<file path="src/rtl/cart_bus_ctrl.sv">
// cart_bus_ctrl: bridges MMU cartridge accesses (ROM 0x0000-0x7FFF, external
// RAM 0xA000-0xBFFF) onto the Game Boy cartridge edge connector. This block
// runs the cartridge power-on reset sequence. It sequences the address and
// the /RD, /WR and /CS strobes, sets the data-bus direction, and divides
// clk down to make the cartridge PHI clock.
//
// Ports:
//   clk, rst          system clock, synchronous active-high reset
//   req_valid/req_we/req_addr/req_wdata/req_ready   MMU request handshake
//   rsp_valid/rsp_rdata                             one-cycle completion
//   cart_clk, cart_n_rst, cart_n_cs, cart_n_rd, cart_n_wr, cart_addr
//                                                   registered cartridge pins
//   cart_d_out/cart_d_oe/cart_d_in                  split tristate data bus
module cart_bus_ctrl #(
  parameter int SETUP_CYC  = 1,
  parameter int ACCESS_CYC = 2,
  parameter int HOLD_CYC   = 1,
  parameter int RST_CYC    = 16,
  parameter int CLK_DIV    = 4
) (
  input  logic        clk,
  input  logic        rst,
  input  logic        req_valid,
  input  logic        req_we,
  input  logic [15:0] req_addr,
  input  logic [7:0]  req_wdata,
  output logic        req_ready,
  output logic        rsp_valid,
  output logic [7:0]  rsp_rdata,
  output logic        cart_clk,
  output logic        cart_n_rst,
  output logic        cart_n_cs,
  output logic        cart_n_rd,
  output logic        cart_n_wr,
  output logic [15:0] cart_addr,
  output logic [7:0]  cart_d_out,
  output logic        cart_d_oe,
  input  logic [7:0]  cart_d_in
);

  localparam int MAX_SA = (SETUP_CYC > ACCESS_CYC) ? SETUP_CYC : ACCESS_CYC;
  localparam int MAX_HR = (HOLD_CYC > RST_CYC) ? HOLD_CYC : RST_CYC;
  localparam int MAXP   = (MAX_SA > MAX_HR) ? MAX_SA : MAX_HR;
  localparam int CW     = $clog2(MAXP) + 1;
  localparam int HALF   = CLK_DIV / 2;
  localparam int DW     = (HALF > 1) ? $clog2(HALF) : 1;

  typedef enum logic [2:0] {
    RST_HOLD, IDLE, SETUP, ACCESS, HOLD, UNMAPPED
  } state_t;

  state_t          state;
  logic [CW-1:0]   cnt;     // shared phase counter, reloaded with N-1 on entry
  logic            we_q;
  logic [DW-1:0]   div_cnt;

  wire is_rom = ~req_addr[15];
  wire is_ram = (req_addr[15:13] == 3'b101);

  // Free-running PHI divider; phase deliberately unrelated to transactions.
  always_ff @(posedge clk) begin
    if (rst) begin
      div_cnt  <= '0;
      cart_clk <= 1'b0;
    end else if (div_cnt == DW'(HALF - 1)) begin
      div_cnt  <= '0;
      cart_clk <= ~cart_clk;
    end else begin
      div_cnt <= div_cnt + 1'b1;
    end
  end

  always_ff @(posedge clk) begin
    if (rst) begin
      state      <= RST_HOLD;
      cnt        <= CW'(RST_CYC - 1);
      we_q       <= 1'b0;
      req_ready  <= 1'b0;
      rsp_valid  <= 1'b0;
      rsp_rdata  <= '0;
      cart_n_rst <= 1'b0;
      cart_n_cs  <= 1'b1;
      cart_n_rd  <= 1'b1;
      cart_n_wr  <= 1'b1;
      cart_addr  <= '0;
      cart_d_out <= '0;
      cart_d_oe  <= 1'b0;
    end else begin
      rsp_valid <= 1'b0;
      case (state)
        RST_HOLD: begin
          if (cnt == '0) begin
            cart_n_rst <= 1'b1;
            req_ready  <= 1'b1;
            state      <= IDLE;
          end else begin
            cnt <= cnt - 1'b1;
          end
        end
        IDLE: begin
          if (req_valid) begin
            req_ready <= 1'b0;
            we_q      <= req_we;
            if (is_rom || is_ram) begin
              cart_addr <= req_addr;
              cart_n_cs <= ~is_ram;
              if (req_we) begin
                cart_d_out <= req_wdata;
                cart_d_oe  <= 1'b1;
              end
              cnt   <= CW'(SETUP_CYC - 1);
              state <= SETUP;
            end else begin
              state <= UNMAPPED;
            end
          end
        end
        SETUP: begin
          if (cnt == '0) begin
            // Only the strobe matching the direction goes low, so /RD never
            // overlaps an FPGA-driven data bus.
            cart_n_rd <= we_q;
            cart_n_wr <= ~we_q;
            cnt       <= CW'(ACCESS_CYC - 1);
            state     <= ACCESS;
          end else begin
            cnt <= cnt - 1'b1;
          end
        end
        ACCESS: begin
          if (cnt == '0) begin
            if (!we_q) rsp_rdata <= cart_d_in;
            cart_n_rd <= 1'b1;
            cart_n_wr <= 1'b1;
            rsp_valid <= 1'b1;
            cnt       <= CW'(HOLD_CYC - 1);
            state     <= HOLD;
          end else begin
            cnt <= cnt - 1'b1;
          end
        end
        HOLD: begin
          if (cnt == '0) begin
            cart_n_cs <= 1'b1;
            cart_d_oe <= 1'b0;
            req_ready <= 1'b1;
            state     <= IDLE;
          end else begin
            cnt <= cnt - 1'b1;
          end
        end
        UNMAPPED: begin
          rsp_valid <= 1'b1;
          rsp_rdata <= 8'hFF;
          req_ready <= 1'b1;
          state     <= IDLE;
        end
        default: state <= RST_HOLD;
      endcase
    end
  end

endmodule

</file>
<file path="config.mk">
export PLATFORM = ihp-sg13g2
export DESIGN_NAME = cart_bus_ctrl
export DESIGN_NICKNAME = d
export VERILOG_FILES = /design/src/rtl/cart_bus_ctrl.sv
export SDC_FILE = /design/constraint.sdc
export NUM_CORES = 1
export LEC_CHECK = 0
export CORE_MARGIN = 24
export CORE_UTILIZATION = 50
export DETAILED_ROUTE_END_ITERATION = 16
export DONT_BUFFER_PORTS = 1
export GPL_ROUTABILITY_DRIVEN = 0
export GPL_TIMING_DRIVEN = 0
export PLACE_DENSITY_LB_ADDON = 0.1
export SLEW_MARGIN = 40
export SYNTH_ARGS = -nofsm -noshare
export SYNTH_HDL_FRONTEND = slang
export SYNTH_SLANG_ARGS = --single-unit
export TNS_END_PERCENT = 30
</file>
<file path="constraint.sdc">
create_clock -name clk -period 1.2 [get_ports clk]
set_clock_uncertainty 0.2 [all_clocks]
set_input_delay 0.12 -clock clk [delete_from_list [all_inputs] [get_ports clk]]
set_output_delay 0.12 -clock clk [all_outputs]
set_load 0.03 [all_outputs]
</file>
==> results.toml, run 1 <==
[run_status]
status = "complete, but fails checks"
violations = "negative setup slack"

[floorplan]
io_pins = 76
fp.dieW_um = 142
rows = 24
initial_core_util = 0.521
die-area_um2 = 20300
nWellTaps = 0
die_h_um = 142
core_area_um2 = 8530

[clock_network]
cts_root_buffer = "buf_4"
clk_latency_ps = 230
numCtsBuffers = 9
cts_tree = "built"
cts.path.max_buffers = 2
clkSinkCount = 50
clkSlewWorstSetupHoldPaths_ps = 50
cts.htree.levels = 3

[synthesis]
ys.flop_type = "dfrbpq_1"
synth_cells = 260
yosys_warnings = 1
syn_avg_cell_area_um2 = 17.1
ys_ff_latch = 50
synthDistinctLibCells = 30
netlist_area_um2 = 4450
seq_area_frac_synth = 0.551

[final_layout]
fin_area_um2 = 6240
insertedDiodeCount = 0
layout.nets = 435
syn_to_final_growth_pct = 40.2
drive_above_1_share = 0.119

[power_and_ir_drop]
p_leak_nw = 187
swShare = 0.150
power.share.combinational = 0.057
clockPowerShare = 0.214
p_total_w = 0.00308
switchingPower_w = 0.000462
internal_power_w = 0.00262
power.density_nw_per_um2 = 494
p_seq_frac = 0.729
ir_worst_vdd_v = 0.00392

[worst_setup_path]
cp.required_ps = 1100
critPathMaxFanout = 4
critPathKind = "reg -> reg"
cp-end-kind = "flop"
arrival_ps = 1200
start_kind = "flop"

[drt]
drc_errors = 0
via_per_inst = 5.52
ant_nets = 0
drt-pass1-iter-count = 4
dr_total_vias = 2223
routed_wl_um = 10500
drtIter0Drc = 153
wl_per_cell_um = 25.9

[timing]
drv_fanout = 0
rsz0062_at_grt = "yes"
worst_pin_slew_ps = 226
slew_headroom = 0.910
drv_slew = 0
setup_viol = 29
fin_crit_sh = 1.09
setup_tns_ps = -581
timing.fmax_ghz = 0.768
hold_viol = 0
setup_slack_ps = -103
fin_crit_ps = 1300
whs_ps = 11.2

[global_route]
grt_use_total = 0.0689
overflow = 0
antenna_found_initial = 0
grt_pass1_vias = 2245
grt_pass1_wl_um = 15400
grt_max_degree = 9

[placement]
dp_slack_ps = -413
io_buffers = 0
dp_hpwl_um = 7280
placed_cell_area_um2 = 4930

[min_path]
hp-class = "in -> reg"

[run]
cap_violations = 0
cell type report:
| type | count | area (um2) |
|---|---|---|
| Sequential cell | 50 | 2460 |
| Fill cell | 387 | 2300 |
| Multi-Input combinational cell | 168 | 1740 |
| Timing Repair Buffer | 79 | 1140 |
| Tie cell | 50 | 363 |
| Buffer | 18 | 240 |
| Clock buffer | 9 | 131 |
| Inverter | 23 | 125 |
| Clock inverter | 6 | 32.7 |
cell usage after synthesis, types with 2 or more instances:
cell type,instances,area [um2]
a21o_1,3,38.1
a21oi_1,26,236
a221oi_1,13,189
a22oi_1,2,21.7
buf_1,9,65.3
buf_2,8,72.6
dfrbpq_1,50,2450
inv_1,23,125
mux2_1,8,145
nand2_1,7,50.8
nand2b_1,3,27.2
nand3_1,21,191
nand3b_1,2,25.4
nand4_1,4,43.5
nor2_1,13,94.3
nor2b_1,21,191
nor3_1,3,27.2
nor3_2,2,32.7
o21ai_1,28,254
or2_1,4,36.3
worst max-delay path: stages, from the launching register on:
cell	delay, ps
dfrbpq_2	210
buf_8	80
buf_16	70
buf_1	70
buf_1	100
and2_2	110
a221oi_1	190
o21ai_1	120
repair_timing:
| item | CTS | global route |
|---|---|---|
| gates resized for setup | 35 | 17 |
| hold endpoints to repair | 40 | 0 |
| pin swaps | 24 | 28 |
| setup buffers | 17 | 10 |
| hold buffers | 36 | 0 |
| setup endpoints to repair | 42 | 42 |
registers in the layout (all words and copies together) (netlist names), 3 cells and up:
register and cells:
cart_addr 16, cart_d_out 8, cnt 5, rsp_rdata 8, state 3
power by group through the flow:
stage,Combinational [W],Clock [W],Sequential [W]
3_3_place_gp,0.0000858,0,0.00227
4_1_cts,0.000171,0.000682,0.00224
6_report,0.000177,0.000658,0.00224
2_1_floorplan,0.0000701,0,0.00227
5_1_grt,0.000194,0.000746,0.00224
3_5_place_dp,0.0000953,0,0.00227
routing by layer:
metal,share of wire,wire [um],track usage
Metal4,0.038,401,0.00393
Metal3,0.37,3840,0.0944
Metal2,0.59,6160,0.189
Metal5,0.0046,48,0
stage by stage:
step                instances  utilization
floorplan                 309            -
global placement          309        0.563
detailed placement        326        0.577
CTS                       394        0.707
global route              403        0.731
finish                    403        0.731
cell families after synthesis:
| kind of cell | count (synthesis) | synth area share |
|---|---|---|
| and+or+nand+nor | 86 | 0.180 |
| AOI/OAI and AO/OA | 73 | 0.169 |
| DFF | 50 | 0.551 |
| buffers and inverters | 41 | 0.0624 |
| muxes | 8 | 0.0326 |
| xor gates and xnor gates | 1 | 0.00326 |
| other | 1 | 0.00163 |
cells in the final DEF, fill, tap and decap left out, drive strengths merged:
cell | netlist | final
buf | 18 | 70
tiehi | 1 | 50
dfrbpq | 50 | 50
dlygate4sd3 | 0 | 36
inv | 23 | 29
o21ai | 28 | 28
a21oi | 27 | 27
nand3 | 21 | 21
nor2b | 21 | 21
a221oi | 13 | 13
nor2 | 13 | 13
mux2 | 8 | 8
nand2 | 7 | 7
nor3 | 5 | 5
or2 | 4 | 4
nand4 | 4 | 4
nand2b | 4 | 4
a21o | 3 | 3
nand3b | 2 | 2
a22oi | 2 | 2
nor4 | 2 | 2
or3 | 1 | 1
and2 | 1 | 1
xnor2 | 1 | 1
and4 | 1 | 1
worst paths after layout:
| kind | startpoint | endpoint | slack [ps] | cells after the start |
|---|---|---|---|---|
| worst max-delay path | state[2] | cart_n_cs | -100 | 7 |
| worst min-delay path | rst | state[0] | 10 | 4 |
| worst max register to register | state[2] | cart_n_cs | -100 | 7 |
| worst min register to register | div_cnt | div_cnt | 70 | 1 |
Power figures use the tool's default switching activity.
==> run 2: changes to the inputs <==
clock period = 1.6 ns   (was 1.2 ns; I/O delays follow)
==> run 2 against run 1 <==
  * The flow now finishes without violations
  * Utilization is 6.3 points lower
  * Sequential share of layout area is 3.6 points higher
  * Largest power group unchanged
  * Design area is 8.7% lower
==> results.toml, run 2 (synthesis gave the netlist of run 1 again) <==
[run_status]
status = "finished, final reports clean"

[final_layout]
syn_to_final_growth_pct = 28.0
most-common-layout-cells = "dfrbpq_1 (50), tiehi (50), dlygate4sd3_1 (36)"
final.fill_count = 430
finalNonFillerCells = 377
top_regs = "cart_addr (16), cart_d_out (8), rsp_rdata (8)"
drive_above_1_share = 0.0822
insertedDiodeCount = 0
largest_reg_flops = 16
largest_register = "cart_addr"
layout.nets = 409

[timing]
fin_crit_ps = 1550
hold_viol = 0
setup_tns_ps = 0
slew_headroom = 0.883
timing.fmax_ghz = 0.645
drv_fanout = 0
fin_crit_sh = 0.969
drv_slew = 0
worst_pin_slew_ps = 292
setup_viol = 0

[global_route]
grt_pass1_vias = 2139
overflow = 0
grt_pass1_wl_um = 14500
grt_use_total = 0.0652
grt_max_degree = 9
antenna_found_initial = 0

[min_path]
hold_depth = 3
whs_endpoint = "cart_n_cs"
hp-class = "in -> reg"
worstHoldStart = "req_addr[14]"

[worst_setup_path]
reg2reg_from = "state[1]"
reg2reg_to = "cart_addr[15]"
critPathKind = "reg -> reg"
r2r_slack_ps = 50
critPathMaxFanout = 8
start_kind = "flop"
cp.required_ps = 1510
arrival_ps = 1460
cp-end-kind = "flop"
startpoint = "state[1]"
rr_worst_depth = 7

[power_and_ir_drop]
clockPowerShare = 0.213
p_leak_nw = 207
internal_power_w = 0.00196
power.share.combinational = 0.056
ir_worst_vdd_v = 0.00268
power.density_nw_per_um2 = 404
p_total_w = 0.00230
switchingPower_w = 0.000341
p_seq_frac = 0.731
swShare = 0.148

[placement]
io_buffers = 0
dpl.cell_count = 326
dp_hpwl_um = 7280

[clock_network]
clk_latency_ps = 230
numCtsBuffers = 9
cts_root_buffer = "buf_4"
clkSlewWorstSetupHoldPaths_ps = 50
clkSinkCount = 50
cts.htree.levels = 3
cts.path.max_buffers = 2
cts_tree = "built"

[floorplan]
nWellTaps = 0
initial_core_util = 0.521
fp.dieW_um = 142
io_pins = 76
rows = 24
die-area_um2 = 20300
core_area_um2 = 8530
die_h_um = 142

[run]
cap_violations = 0

[drt]
via_per_inst = 5.50
routed_wl_um = 9440
route.metal3.wl_um = 3710
metal2_length_um = 5510
dr_wl_metal4_um = 230
drc_errors = 0
dr_total_vias = 2073
wl_per_cell_um = 25.0
drt-pass1-iter-count = 4
ant_nets = 0
drtIter0Drc = 95
## run 2: cell types whose count changed in the layout (fill, tap and decap cells not counted), sizes merged
cell  previous run  this run
buf             70        44
## run 2: how the worst max path moves through the flow
stage	to	slack, ps	cells after the start
floorplan	rsp_rdata[0]	430	5
global placement	rsp_rdata[1]	250	4
detailed placement	cart_addr[6]	-10	9
CTS	cart_addr[6]	0.5	9
global route	cart_addr[6]	-6	9
finish	cart_addr[15]	50	7
## run 2: final cells by class
cell class / count / area, um2 / area share
flip-flops and latches: 50 / 2450 / 0.430
multi-input cells: 168 / 1720 / 0.302
repair buffers: 53 / 724 / 0.127
tie cells: 50 / 363 / 0.0637
plain buffers: 18 / 152 / 0.0268
clock buffers: 9 / 131 / 0.0229
inverters: 23 / 125 / 0.0220
clock inverters: 6 / 32.7 / 0.00573
## run 2: power by group through the flow
stage	sequential [W]	clock [W]	combinational [W]
2_1_floorplan	0.00170	0	0.0000526
3_3_place_gp	0.00171	0	0.0000644
3_5_place_dp	0.00171	0	0.0000715
4_1_cts	0.00168	0.000512	0.000126
5_1_grt	0.00168	0.000558	0.000142
6_report	0.00168	0.000491	0.000128
## run 2: metal layers
metal,part of all wire,GRT usage,vias to the layer above
Metal1,-,-,1129
Metal2,0.58,0.178,905
Metal3,0.39,0.0933,39
Metal4,0.024,0,0
Metal5,0,0,-
## run 2: stage by stage
step           area [um2]  hold slack [ps]  utilization  setup WS [ps]
6_report             5700             34.4        0.667           49.9
5_1_grt              5700             20.8        0.667          -6.10
4_1_cts              5680             17.6        0.666          0.475
3_5_place_dp         4930             62.3        0.577          -12.9
3_3_place_gp         4800             52.1        0.563            250
2_1_floorplan        4800             41.9            -            427
## run 2: timing repair
action / 4_1_cts / 5_1_grt
cloned: 0 / 0
hold buffers: 36 / 0
setup buffers: 0 / 0
setup endpoints to repair: 6 / 18
gates resized for setup: 1 / 7
endpoints found under the hold margin: 37 / 0
## run 2: critical path, cell delays in order (launching register included)
cell	delay (ps)
dfrbpq_1	190
buf_2	90
buf_1	150
nor2_2	110
buf_2	110
nand4_1	110
dlygate4sd3_1	410
a21oi_1	60
